`config.mk`:
```
export PLATFORM = ihp-sg13g2
export DESIGN_NAME = ppu_vblank_nmi_flat
export DESIGN_NICKNAME = d
export VERILOG_FILES = /design/src/rtl/ppu_vblank_nmi_if.sv /design/src/rtl/ppu_vblank_nmi.sv /design/src/flat_wrapper.sv
export SDC_FILE = /design/constraint.sdc
export NUM_CORES = 1
export LEC_CHECK = 0
export BUFFER_PORTS_ARGS = -buffer_cell sg13g2_buf_2
export CAP_MARGIN = 25
export CORE_MARGIN = 20
export CORE_UTILIZATION = 45
export CTS_CLUSTER_SIZE = 4
export DETAILED_ROUTE_END_ITERATION = 10
export HOLD_SLACK_MARGIN = 0.08
export PLACE_DENSITY = 0.69
export SLEW_MARGIN = 20
export SYNTH_ARGS = -nofsm -noshare
export SYNTH_HDL_FRONTEND = slang
export SYNTH_SLANG_ARGS = --single-unit
```
`constraint.sdc`:
```
create_clock -name clk -period 2.75 [get_ports clk]
set_input_delay 0.6875 -clock clk [delete_from_list [all_inputs] [get_ports clk]]
set_output_delay 0.6875 -clock clk [all_outputs]
set_load 0.005 [all_outputs]
```
`src/rtl/ppu_vblank_nmi_if.sv`:
```
`default_nettype none
// ============================================================================
// Module      : ppu_vblank_nmi_if
// Description : Signal bundle between the CPU/bus side and the PPU vblank/NMI
//               timing stage.
//               master : drives dot_en, nmi_enable, status_read,
//                        rendering_enabled; observes position, flags and nmi_n.
//               slave  : the timing stage itself (ppu_vblank_nmi).
// Revision    : 1.0 - initial release
// ============================================================================
interface ppu_vblank_nmi_if;
    logic       dot_en;             // PPU dot tick
    logic       nmi_enable;         // PPUCTRL bit 7
    logic       status_read;        // one-clk pulse, CPU read of $2002
    logic       rendering_enabled;  // PPUMASK bg|sprite enable
    logic [8:0] dot;                // current dot
    logic [8:0] scanline;           // current scanline
    logic       vblank_flag;        // $2002 bit 7
    logic       vblank_status;      // value returned by a $2002 read
    logic       nmi_n;              // active-low NMI request
    logic       frame_odd;          // odd-frame parity
    logic       frame_start;        // pulse on wrap to (0,0)

    modport master (
        output dot_en, nmi_enable, status_read, rendering_enabled,
        input  dot, scanline, vblank_flag, vblank_status, nmi_n,
               frame_odd, frame_start
    );

    modport slave (
        input  dot_en, nmi_enable, status_read, rendering_enabled,
        output dot, scanline, vblank_flag, vblank_status, nmi_n,
               frame_odd, frame_start
    );
endinterface
`default_nettype wire

```
`src/rtl/ppu_vblank_nmi.sv`:
```
`default_nettype none
// ============================================================================
// Module      : ppu_vblank_nmi
// Description : PPU timing stage producing the /NMI line for the CPU's NMI
//               falling-edge detector. Runs the dot/scanline counters, sets
//               and clears the vblank flag, applies PPUCTRL.7 gating and the
//               $2002-read race suppression, and registers nmi_n.
// Ports       : clk  - system clock (posedge)
//               rst  - asynchronous active-high reset
//               bus  - ppu_vblank_nmi_if.slave (inputs dot_en, nmi_enable,
//                      status_read, rendering_enabled; outputs dot, scanline,
//                      vblank_flag, vblank_status, nmi_n, frame_odd,
//                      frame_start)
// Revision    : 1.0 - initial release
// ============================================================================
module ppu_vblank_nmi #(
    parameter int DOTS_PER_LINE   = 341,
    parameter int LINES_PER_FRAME = 262,
    parameter int VBLANK_LINE     = 241,
    parameter int PRERENDER_LINE  = 261
) (
    input  wire logic        clk,
    input  wire logic        rst,
    ppu_vblank_nmi_if.slave  bus
);

    localparam logic [8:0] c_DOT_LAST       = 9'(DOTS_PER_LINE - 1);
    localparam logic [8:0] c_DOT_SKIP       = 9'(DOTS_PER_LINE - 2);
    localparam logic [8:0] c_LINE_LAST      = 9'(LINES_PER_FRAME - 1);
    localparam logic [8:0] c_VBLANK_LINE    = 9'(VBLANK_LINE);
    localparam logic [8:0] c_PRERENDER_LINE = 9'(PRERENDER_LINE);

    logic [8:0] dot_q, dot_d;
    logic [8:0] scanline_q, scanline_d;
    logic       vblank_flag_q, vblank_flag_d;
    logic       nmi_n_q, nmi_n_d;
    logic       frame_odd_q, frame_odd_d;
    logic       frame_start_q, frame_start_d;

    logic       wrap;
    logic       set_event;
    logic       clear_event;

    // ------------------------------------------------------------------
    // Position counters, frame parity and frame_start pulse
    // ------------------------------------------------------------------
    always_comb begin
        dot_d         = dot_q;
        scanline_d    = scanline_q;
        frame_odd_d   = frame_odd_q;
        frame_start_d = 1'b0;
        wrap          = 1'b0;

        if (bus.dot_en) begin
            // Odd frames with rendering on drop the last dot of the
            // pre-render line; rendering_enabled matters only on this tick.
            if (scanline_q == c_PRERENDER_LINE && dot_q == c_DOT_SKIP &&
                frame_odd_q && bus.rendering_enabled) begin
                wrap = 1'b1;
            end else if (dot_q == c_DOT_LAST) begin
                if (scanline_q == c_LINE_LAST) begin
                    wrap = 1'b1;
                end else begin
                    dot_d      = 9'd0;
                    scanline_d = scanline_q + 9'd1;
                end
            end else begin
                dot_d = dot_q + 9'd1;
            end
        end

        if (wrap) begin
            dot_d         = 9'd0;
            scanline_d    = 9'd0;
            frame_odd_d   = ~frame_odd_q;
            frame_start_d = 1'b1;
        end
    end

    // ------------------------------------------------------------------
    // vblank flag: a $2002 read wins over a set on the same edge, so a
    // read landing exactly on the set tick loses that frame's vblank.
    // ------------------------------------------------------------------
    assign set_event   = bus.dot_en && (scanline_q == c_VBLANK_LINE)    && (dot_q == 9'd0);
    assign clear_event = bus.dot_en && (scanline_q == c_PRERENDER_LINE) && (dot_q == 9'd0);

    always_comb begin
        vblank_flag_d = vblank_flag_q;
        if (bus.status_read) begin
            vblank_flag_d = 1'b0;
        end else if (set_event) begin
            vblank_flag_d = 1'b1;
        end else if (clear_event) begin
            vblank_flag_d = 1'b0;
        end
    end

    // nmi_n follows the pre-edge flag and the live enable, one clk behind.
    always_comb begin
        nmi_n_d = ~(vblank_flag_q & bus.nmi_enable);
    end

    always_ff @(posedge clk or posedge rst) begin
        if (rst) begin
            dot_q         <= 9'd0;
            scanline_q    <= 9'd0;
            vblank_flag_q <= 1'b0;
            nmi_n_q       <= 1'b1;
            frame_odd_q   <= 1'b0;
            frame_start_q <= 1'b0;
        end else begin
            dot_q         <= dot_d;
            scanline_q    <= scanline_d;
            vblank_flag_q <= vblank_flag_d;
            nmi_n_q       <= nmi_n_d;
            frame_odd_q   <= frame_odd_d;
            frame_start_q <= frame_start_d;
        end
    end

    assign bus.dot           = dot_q;
    assign bus.scanline      = scanline_q;
    assign bus.vblank_flag   = vblank_flag_q;
    // A read sees the flag as it stood before the read's clearing edge.
    assign bus.vblank_status = vblank_flag_q;
    assign bus.nmi_n         = nmi_n_q;
    assign bus.frame_odd     = frame_odd_q;
    assign bus.frame_start   = frame_start_q;

endmodule
`default_nettype wire
```
`src/flat_wrapper.sv`:
```
// flat-port wrapper written by rule: the top's interface ports become plain ports
module ppu_vblank_nmi_flat 
#(
    parameter int DOTS_PER_LINE   = 341,
    parameter int LINES_PER_FRAME = 262,
    parameter int VBLANK_LINE     = 241,
    parameter int PRERENDER_LINE  = 261
)
  (clk, rst, bus_dot_en, bus_nmi_enable, bus_status_read, bus_rendering_enabled, bus_dot, bus_scanline, bus_vblank_flag, bus_vblank_status, bus_nmi_n, bus_frame_odd, bus_frame_start);
  ppu_vblank_nmi_if bus_i ();
  input  wire logic clk;
  input  wire logic rst;
  input wire logic [$bits(bus_i.dot_en)-1:0] bus_dot_en;
  input wire logic [$bits(bus_i.nmi_enable)-1:0] bus_nmi_enable;
  input wire logic [$bits(bus_i.status_read)-1:0] bus_status_read;
  input wire logic [$bits(bus_i.rendering_enabled)-1:0] bus_rendering_enabled;
  output wire logic [$bits(bus_i.dot)-1:0] bus_dot;
  output wire logic [$bits(bus_i.scanline)-1:0] bus_scanline;
  output wire logic [$bits(bus_i.vblank_flag)-1:0] bus_vblank_flag;
  output wire logic [$bits(bus_i.vblank_status)-1:0] bus_vblank_status;
  output wire logic [$bits(bus_i.nmi_n)-1:0] bus_nmi_n;
  output wire logic [$bits(bus_i.frame_odd)-1:0] bus_frame_odd;
  output wire logic [$bits(bus_i.frame_start)-1:0] bus_frame_start;
  assign bus_i.dot_en = bus_dot_en;
  assign bus_i.nmi_enable = bus_nmi_enable;
  assign bus_i.status_read = bus_status_read;
  assign bus_i.rendering_enabled = bus_rendering_enabled;
  assign bus_dot = bus_i.dot;
  assign bus_scanline = bus_i.scanline;
  assign bus_vblank_flag = bus_i.vblank_flag;
  assign bus_vblank_status = bus_i.vblank_status;
  assign bus_nmi_n = bus_i.nmi_n;
  assign bus_frame_odd = bus_i.frame_odd;
  assign bus_frame_start = bus_i.frame_start;
  ppu_vblank_nmi #(.DOTS_PER_LINE(DOTS_PER_LINE), .LINES_PER_FRAME(LINES_PER_FRAME), .VBLANK_LINE(VBLANK_LINE), .PRERENDER_LINE(PRERENDER_LINE)) u_core (.clk(clk), .rst(rst), .bus(bus_i));
endmodule
```
==> flow_summary.toml, run 1 <==
[run_status]
run_status = "completed"

[sta]
slew_headroom_pct = 87.6
slew_viol_final = 0
fin_tns_setup_ns = 0
layout_setup_ws_ns = 1.15
layout_min_cycle_time_ns = 1.60
worst_slew_pin_slew_ns = 0.311
fin_skew_ns = 0.00376
fmax_mhz = 625
hold_viol_final = 0
setup_viol = 0
drv_fanout = 0
rsz0062_at_grt = "no"
min_period_over_period_pct = 58.2

[yosys]
yosys.area.top_type_share_pct = 51.9
netlist_area_um2 = 2080
ys_warn_count = 1
syn-instance-count = 120
ys_ff_latch = 22
ys_types = 28
yosys-top-cells-area = "dfrbpq_1 (52%), xnor2_1 (5.6%), xor2_1 (4.2%), nand4_1 (3.7%), nand2_1 (3.5%)"
synth_area_leader_cell = "dfrbpq_1"
avgSynthCellArea_um2 = 17.3
ys_seq_area_share_pct = 51.9
syn_nets = 126

[placed_design]
dp_hpwl_um = 2860
dp_cells = 150
dpl_worst_slack_ns = 0.954
globalplace.congestion = 0.473
portBuffers = 28

[routing]
via_per_inst = 5.93
drt_first_pass_iters = 4
drtAntennaViolNets = 0
metal3WireLength_um = 1470
wl_per_cell_um = 23.0
num_vias = 931
metal2_length_um = 2050
maxUsedRoutingLayer = "Metal4"
drc_errors = 0
drtIter0Drc = 98
drt-total-wl_um = 3610
route.metal4.wl_um = 102

[pwr]
swShare_pct = 21.9
clkPwrFrac_pct = 13.9
cellPowerDensity_nw_per_um2 = 307
p_int_w = 0.000576
p_sw_w = 0.000161
p_leak_nw = 133
power_frac_comb_pct = 16.2
pwr-share-seq_pct = 69.9
ir_worst_vdd_v = 0.00141

[clocking]
clk_pin_slew_worst_paths_ns = 0.06
cts_buffers = 5
clkSinkCount = 22
ctsLongestPathBuffers = 2
clockRootBuffer = "buf_2"
cts_tree = "built"
post_cts_resized = 0
clkLatencyLatePin_ns = 0.19
ctsHoldBuffers = 0
cts_setup_buffers = 0
htreeDepth = 2

[critical_path]
crit_fanout = 8
required_ns = 2.82
critical_path_class = "in -> reg"
crit_path_start_kind = "primary input"
critPathCaptureType = "flip-flop"
cp.arrival_ns = 1.67

[final_layout]
final_common_cell = "buf_2"
final_layout_size_suffix_gt1_share_pct = 24.8
fillers = 238
fin_nets = 163
areaGrowthSynthToFinish_pct = 15.5
diodes = 0
finish.utilization_pct = 55.2
final_cell_mix = "buf_2 (33), dfrbpq_1 (22), nand2_1 (10)"
stdcell_count = 157

[floorplan]
ios = 29
die-area_um2 = 11700
fp.dieH_um = 108
fp.coreArea_um2 = 4350
rows = 17
die_w_um = 108
initial_core_util_pct = 47.8
tap_cells = 0

[global_routing]
grt_pass1_vias = 927
grt_first_pass_wirelength_um = 5800
grt_usage_pct = 4.67
antenna_found_initial = 0
gr-total-overflow = 0
grt_max_degree = 9

[min_path]
min_path_type = "reg -> reg"

[run]
cap_violations = 0
-- sequential cells by signal (all words and copies together) (netlist names) --
register	flops
u_core.bus.nmi_n	1
u_core.bus.dot	9
u_core.bus.frame_odd	1
u_core.bus.vblank_flag	1
u_core.bus.frame_start	1
u_core.bus.scanline	9
-- kinds of logic (layout without fill, tap and decap cells) --
kind of cell | count (synthesis) | in the layout | synth area share [%]
xor gates and xnor gates | 14 | 14 | 9.78
and+or+nand+nor | 60 | 60 | 27.7
buffers and inverters | 9 | 46 | 2.62
DFF | 22 | 22 | 51.9
AOI/OAI and AO/OA | 13 | 13 | 6.29
muxes | 2 | 2 | 1.75
-- routing by layer --
metal   vias up  global-route usage, %
Metal1      505                      -
Metal4        0                      0
Metal3       19                   6.99
Metal2      407                   12.4
Metal5        -                      0
-- metrics by stage --
stage,hold WS (ns),power [W],area [um^2]
after global routing,0.321,0.000774,2400
after floorplan,0.271,0.000587,2080
after detailed placement,0.285,0.000645,2340
final,0.299,0.000738,2400
after CTS,0.304,0.000744,2400
after global placement,0.281,0.000642,2340
-- critical path, cell delays in order --
cell	delay [ns]
buf_2	0.10
and2_2	0.13
nand4_1	0.19
o21ai_1	0.29
nor2b_1	0.17
xnor2_1	0.10
-- cell type report --
cell class	instances	area [um^2]	share of cell area, %
clock buffer	5	45.4	1.89
clock inverter	2	10.9	0.454
inverter	7	38.1	1.59
multi-input combinational	89	945	39.4
sequential	22	1080	44.9
timing repair buffer	32	283	11.8
-- power groups by stage --
stage	clock network, W	registers (W)	logic, W
finish	0.000103	0.000516	0.000119
global route	0.000118	0.000521	0.000135
CTS	0.000107	0.000516	0.000121
detailed placement	0	0.000524	0.000120
global placement	0	0.000522	0.000120
floorplan	0	0.000521	0.0000663
-- cells in the mapped netlist --
cell type and instances:
nor2_1 8, or4_1 1, nand4_1 7, nor2b_2 1
and2_2 2, and3_1 2, xnor2_1 8, nor2b_1 4
a21o_1 2, nor4_2 1, and2_1 4, nand2b_1 1
and4_1 1, nor4_1 2, buf_1 1, dfrbpq_1 22
nand3_1 6, a221oi_1 1, mux2_1 2, xor2_1 6
a21oi_1 5, nand2_1 10, buf_2 1, nor3_2 1
nor2_2 1, o21ai_1 5, nor3_1 8, inv_1 7
-- path summary, 6_finish.rpt --
path,cells after the start,from,end,slack [ns]
worst max-delay path,6,bus_dot_en,u_core.bus.scanline[3]$_DFFE_PP0P_,1.15
worst min-delay path,1,u_core.bus.frame_odd$_DFFE_PP0P_,u_core.bus.frame_odd$_DFFE_PP0P_,0.30
worst max register to register,5,u_core.bus.dot[3]$_DFFE_PP0P_,u_core.bus.scanline[7]$_DFFE_PP0P_,1.37
worst min register to register,1,u_core.bus.frame_odd$_DFFE_PP0P_,u_core.bus.frame_odd$_DFFE_PP0P_,0.30
max in group asynchronous,4,rst,u_core.bus.nmi_n$_DFF_PP1_,1.52
min in group asynchronous,2,rst,u_core.bus.dot[5]$_DFFE_PP0P_,0.75
No activity file was read; power rests on OpenSTA's default activity.
==> run 2, diff against run 1 <==
==> constraint.sdc (replaced) <==
create_clock -name clk -period 1.6 [get_ports clk]
set_input_delay 0.4 -clock clk [delete_from_list [all_inputs] [get_ports clk]]
set_output_delay 0.4 -clock clk [all_outputs]
set_load 0.005 [all_outputs]
==> run 2 against run 1 <==
Clock power up 78%. Total power rose by 73%. Final area rose by 0.91%. Clock skew rose by 0.0028 ns. Critical path depth decreased by 1. Register-to-register slack got worse by 1.1 ns. Clock-buffer cell count did not move. Global-route usage grew 0.093 points. Die area stayed put. Flip-flop and latch count is the same. Routed wire length grew 1.6%.
==> flow_summary.toml, run 2 (synthesis results as in run 1) <==
[pwr]
swShare_pct = 22.4
p_sw_w = 0.000286
pwr-share-seq_pct = 69.6
clkPwrFrac_pct = 14.4
ir_worst_vdd_v = 0.00262
power_frac_comb_pct = 16.1
p_leak_nw = 127
p_int_w = 0.000990
cellPowerDensity_nw_per_um2 = 527
p_total_w = 0.00128

[critical_path]
slowest_stage = "nand3_1"
required_ns = 1.68
critPathCaptureType = "flip-flop"
critical_path_class = "reg -> reg"
cp.arrival_ns = 1.40
crit_fanout = 6
cp_cell_sequence = "nor3_1, nand3_1, nor3_2, and4_1, xor2_1"
cp_slowest_stage_delay_ns = 0.28
crit_path_start_kind = "flip-flop"

[routing]
wl_per_cell_um = 23.0
num_vias = 914
drc_errors = 0
drtAntennaViolNets = 0
drt_first_pass_iters = 4
via_per_inst = 5.71
drt-total-wl_um = 3670
drtIter0Drc = 43

[floorplan]
die-area_um2 = 11700
fp.dieH_um = 108
die_w_um = 108
fp.coreArea_um2 = 4350
ios = 29
tap_cells = 0
initial_core_util_pct = 47.8
rows = 17

[sta]
fin_hold_ws_ns = 0.294
worst_slew_pin_slew_ns = 0.264
slew_viol_final = 0
hold_viol_final = 0
setup_viol = 0
fin_tns_setup_ns = 0
fin_skew_ns = 0.00660
min_period_over_period_pct = 82.8
drv_fanout = 0
rsz0062_at_grt = "no"
slew_headroom_pct = 89.5
fmax_mhz = 755
layout_min_cycle_time_ns = 1.32

[clocking]
cts_tree = "built"
clk_pin_slew_worst_paths_ns = 0.07
post_cts_resized = 0
clockRootBuffer = "buf_2"
clkSinkCount = 22
cts_setup_buffers = 0
htreeDepth = 2
clkLatencyLatePin_ns = 0.20
ctsHoldBuffers = 0
ctsLongestPathBuffers = 2
cts_buffers = 5

[final_layout]
diodes = 0
post-route-cell-area_um2 = 2420
final_layout_size_suffix_gt1_share_pct = 24.4
fin_nets = 166
final_common_cell = "buf_2"
areaGrowthSynthToFinish_pct = 16.6
final_cell_mix = "buf_2 (33), dfrbpq_1 (22), nand2_1 (10)"
stdcell_count = 160

[global_routing]
grt_pass1_vias = 968
grt_max_degree = 9
antenna_found_initial = 0
gr-total-overflow = 0
grt_first_pass_wirelength_um = 5880
grt_usage_pct = 4.76

[placed_design]
dp_hpwl_um = 2870
globalplace.congestion = 0.469
place_area_um2 = 2370
dp_cells = 153
portBuffers = 28

[min_path]
min_path_type = "reg -> reg"

[run_status]
run_status = "completed"

[run]
cap_violations = 0
[run 2: cell count changes in the layout (fill, tap and decap cells not counted), sizes merged]
cell  change
buf       +3
[run 2: final timing paths]
kind / start / to / slack, ns / depth (start not counted)
max: u_core.bus.dot[3]$_DFFE_PP0P_ / u_core.bus.scanline[7]$_DFFE_PP0P_ / 0.28 / 5
min: u_core.bus.frame_odd$_DFFE_PP0P_ / u_core.bus.frame_odd$_DFFE_PP0P_ / 0.29 / 1
max reg2reg: u_core.bus.dot[3]$_DFFE_PP0P_ / u_core.bus.scanline[7]$_DFFE_PP0P_ / 0.28 / 5
min reg2reg: u_core.bus.frame_odd$_DFFE_PP0P_ / u_core.bus.frame_odd$_DFFE_PP0P_ / 0.29 / 1
max in group asynchronous: rst / u_core.bus.dot[3]$_DFFE_PP0P_ / 0.84 / 3
min in group asynchronous: rst / u_core.bus.dot[8]$_DFFE_PP0P_ / 0.45 / 2
[run 2: layer usage]
layer   wire length (um)  GRT usage, %  vias up  part of all wire, %
Metal1                 -             -      513                    -
Metal2              2140          12.7      391                   58
Metal3              1480          7.06       10                   40
Metal4                52             0        0                  1.4
Metal5                 0             0        -                    0
[run 2: power by group through the flow]
| stage | Clock [W] | Sequential, W | Combinational (W) |
|---|---|---|---|
| 4_1_cts | 0.000189 | 0.000885 | 0.000209 |
| 6_report | 0.000183 | 0.000887 | 0.000205 |
| 3_3_place_gp | 0 | 0.000896 | 0.000207 |
| 3_5_place_dp | 0 | 0.000900 | 0.000206 |
| 2_1_floorplan | 0 | 0.000895 | 0.000114 |
| 5_1_grt | 0.000210 | 0.000895 | 0.000232 |
[run 2: stage by stage]
| stage | util, % | worst slack, ns |
|---|---|---|
| final | 55.7 | 0.275 |
| after global routing | 55.7 | 0.186 |
| after CTS | 55.7 | 0.301 |
| after detailed placement | 54.4 | 0.219 |
| after global placement | 54.4 | 0.264 |
| after floorplan | - | 0.363 |
[run 2: critical path: cells and delay by family (launching register included)]
| family | cells | cell delay, ns |
|---|---|---|
| AND/OR/NAND/NOR | 4 | 0.87 |
| flip-flops | 1 | 0.24 |
| XOR/XNOR | 1 | 0.11 |
[run 2: final cells by class]
type	instances	area (um^2)
fill	259	1930
clock inverter	2	10.9
timing repair buffer	35	305
inverter	7	38.1
sequential	22	1080
clock buffer	5	45.4
multi-input combinational	89	945
==> run 3, diff against run 2 <==
--- a/config.mk
+++ b/config.mk
@@ -12,7 +12,7 @@
 export CTS_CLUSTER_SIZE = 4
 export DETAILED_ROUTE_END_ITERATION = 10
 export HOLD_SLACK_MARGIN = 0.08
-export PLACE_DENSITY = 0.69
+export PLACE_DENSITY = 0.72
 export SLEW_MARGIN = 20
 export SYNTH_ARGS = -nofsm -noshare
 export SYNTH_HDL_FRONTEND = slang
==> constraint.sdc (replaced) <==
create_clock -name clk -period 1.1 [get_ports clk]
set_input_delay 0.275 -clock clk [delete_from_list [all_inputs] [get_ports clk]]
set_output_delay 0.275 -clock clk [all_outputs]
set_load 0.005 [all_outputs]
==> run 3 against run 2 <==
The run now ends with setup timing unresolved. Final area is 17% higher. Sequential power is 42% higher. Final cell count is 26% higher. Register-to-register slack worse by 0.30 ns. Routed wire length is 20% higher. Critical path depth is 2 higher. Non-clock buffer count is 40 higher. Combinational power is 130% higher. First-iteration DRC count is 35% higher. Utilization is 9.6 points higher. Largest power group unchanged. Highest routed layer unchanged.
==> flow_summary.toml, run 3 (synthesis results as in run 1) <==
[routing]
wl_per_cell_um = 21.9
drc_errors = 0
drt-total-wl_um = 4410
num_vias = 1079
drtIter0Drc = 58
drt_first_pass_iters = 4
via_per_inst = 5.37
drtAntennaViolNets = 0

[sta]
setup_viol = 3
drv_fanout = 0
hold_viol_final = 0
fmax_mhz = 893
slew_headroom_pct = 90.8
worst_slew_pin_slew_ns = 0.231
slew_viol_final = 0
fin_hold_ws_ns = 0.187
layout_min_cycle_time_ns = 1.12
rsz0062_at_grt = "yes"
fin_skew_ns = 0.0108
layout_setup_ws_ns = -0.0201
min_period_over_period_pct = 102

[min_path]
hp-start = "bus_status_read"
whs_path_depth = 2
min_path_type = "in -> reg"
min_delay_worst_endpoint = "u_core.bus.vblank_flag$_DFFE_PP0P_"

[clocking]
clkLatencyLatePin_ns = 0.20
htreeDepth = 2
clockRootBuffer = "buf_2"
clkSinkCount = 22
cts_tree = "built"
cts_buffers = 5
ctsLongestPathBuffers = 2
clk_pin_slew_worst_paths_ns = 0.07

[pwr]
p_leak_nw = 105
cellPowerDensity_nw_per_um2 = 710
ir_worst_vdd_v = 0.00842

[floorplan]
die_w_um = 108
die-area_um2 = 11700
tap_cells = 0
initial_core_util_pct = 47.8
fp.dieH_um = 108
ios = 29
rows = 17
fp.coreArea_um2 = 4350

[critical_path]
worst-r2r-setup-slack_ns = -0.02
worstReg2RegStart = "u_core.bus.dot[8]$_DFFE_PP0P_"
crit_path_start_kind = "flip-flop"
reg2reg_depth = 7
critPathCaptureType = "flip-flop"
cp_cell_sequence = "nor2b_1, nand4_1, buf_2, a21oi_2, nor2b_2, buf_2, nor2_2"
crit_fanout = 4
critical_path_class = "reg -> reg"
slowest_stage = "dfrbpq_1"
path_buf_inv = 2
cp_slowest_stage_delay_ns = 0.25
path_delay_family = "simple AND/OR/NAND/NOR gates"
required_ns = 1.18
cpMostUsedCell = "buf_2"
rr_endpoint = "u_core.bus.scanline[8]$_DFFE_PP0P_"
cp.arrival_ns = 1.20

[final_layout]
diodes = 0
final_layout_size_suffix_gt1_share_pct = 36.8
final_cell_mix = "buf_2 (48), buf_1 (31), dfrbpq_1 (17)"
areaGrowthSynthToFinish_pct = 36.8
fillers = 240
finish.utilization_pct = 65.3
regArea_um2 = 1090
post-route-cell-area_um2 = 2840
final_common_cell = "buf_2"
fin_nets = 206
multiInputGateArea_um2 = 1020

[placed_design]
place_area_um2 = 2630
globalplace.congestion = 0.517
dp_hpwl_um = 3370
dpl_worst_slack_ns = -0.0882
portBuffers = 28

[run]
cap_violations = 0

[global_routing]
grt_pass1_vias = 1079
gr-total-overflow = 0
grt_max_degree = 9
antenna_found_initial = 0
grt_first_pass_wirelength_um = 6650
grt_usage_pct = 5.42

[run_status]
violations = "setup timing"
run_status = "finished with violations"
==> run 3: changes by cell type in the layout (fill, tap and decap cells not counted), moves of 4 or more <==
cell      before  now
dfrbpq_1      22   17
nor2_2         1    7
buf_2         33   48
nor3_2         1    5
buf_1          7   31
nor3_1         8    4
nor2_1         8    2
dfrbpq_2       0    5
==> run 3: worst max path at each step <==
stage / startpoint / endpoint / slack (ns) / cells past startpoint
4_1_cts: u_core.bus.scanline[4]$_DFFE_PP0P_ / u_core.bus.dot[4]$_DFFE_PP0P_ / -0.009 / 6
3_5_place_dp: bus_dot_en / u_core.bus.scanline[1]$_DFFE_PP0P_ / -0.09 / 8
6_report: u_core.bus.dot[8]$_DFFE_PP0P_ / u_core.bus.scanline[8]$_DFFE_PP0P_ / -0.02 / 7
3_3_place_gp: bus_dot_en / u_core.bus.scanline[8]$_DFFE_PP0P_ / -0.08 / 7
5_1_grt: u_core.bus.scanline[7]$_DFFE_PP0P_ / u_core.bus.scanline[8]$_DFFE_PP0P_ / -0.07 / 7
2_1_floorplan: bus_dot_en / u_core.bus.scanline[3]$_DFFE_PP0P_ / -0.02 / 5
==> run 3: what timing repair did <==
action	4_1_cts	5_1_grt
setup buffers	1	4
pin swaps	7	16
endpoints found under the hold margin	0	0
gates resized for setup	5	22
hold buffers	0	0
setup endpoints to repair	11	18
==> run 3: per-stage QoR <==
step,std cells,TNS [ns],power (W)
after global routing,201,-0.516,0.00212
after CTS,197,-0.0107,0.00195
after detailed placement,188,-0.599,0.00168
final,201,-0.0260,0.00202
after global placement,188,-0.403,0.00167
after floorplan,120,-0.0171,0.00147
==> run 3: report_power, final <==
part	switching, W	internal [W]
Combinational	0.000240	0.000236
Clock	0.000171	0.000106
Sequential	0.0000581	0.00121
==> run 3: layer usage <==
metal / global-route usage (%) / part of all wire [%] / vias to the layer above / routed length, um
Metal5: 0 / 0 / - / 0
Metal4: 0.0429 / 2.9 / 0 / 128
Metal3: 8.42 / 41 / 17 / 1820
Metal2: 13.9 / 56 / 467 / 2460
Metal1: - / - / 595 / -
==> run 3: final cells by class <==
class	count	area share, %
clock inverters	2	0.383
inverters	7	1.34
repair buffers	75	22.4
flip-flops and latches	22	38.3
clock buffers	6	1.85
multi-input cells	89	35.8
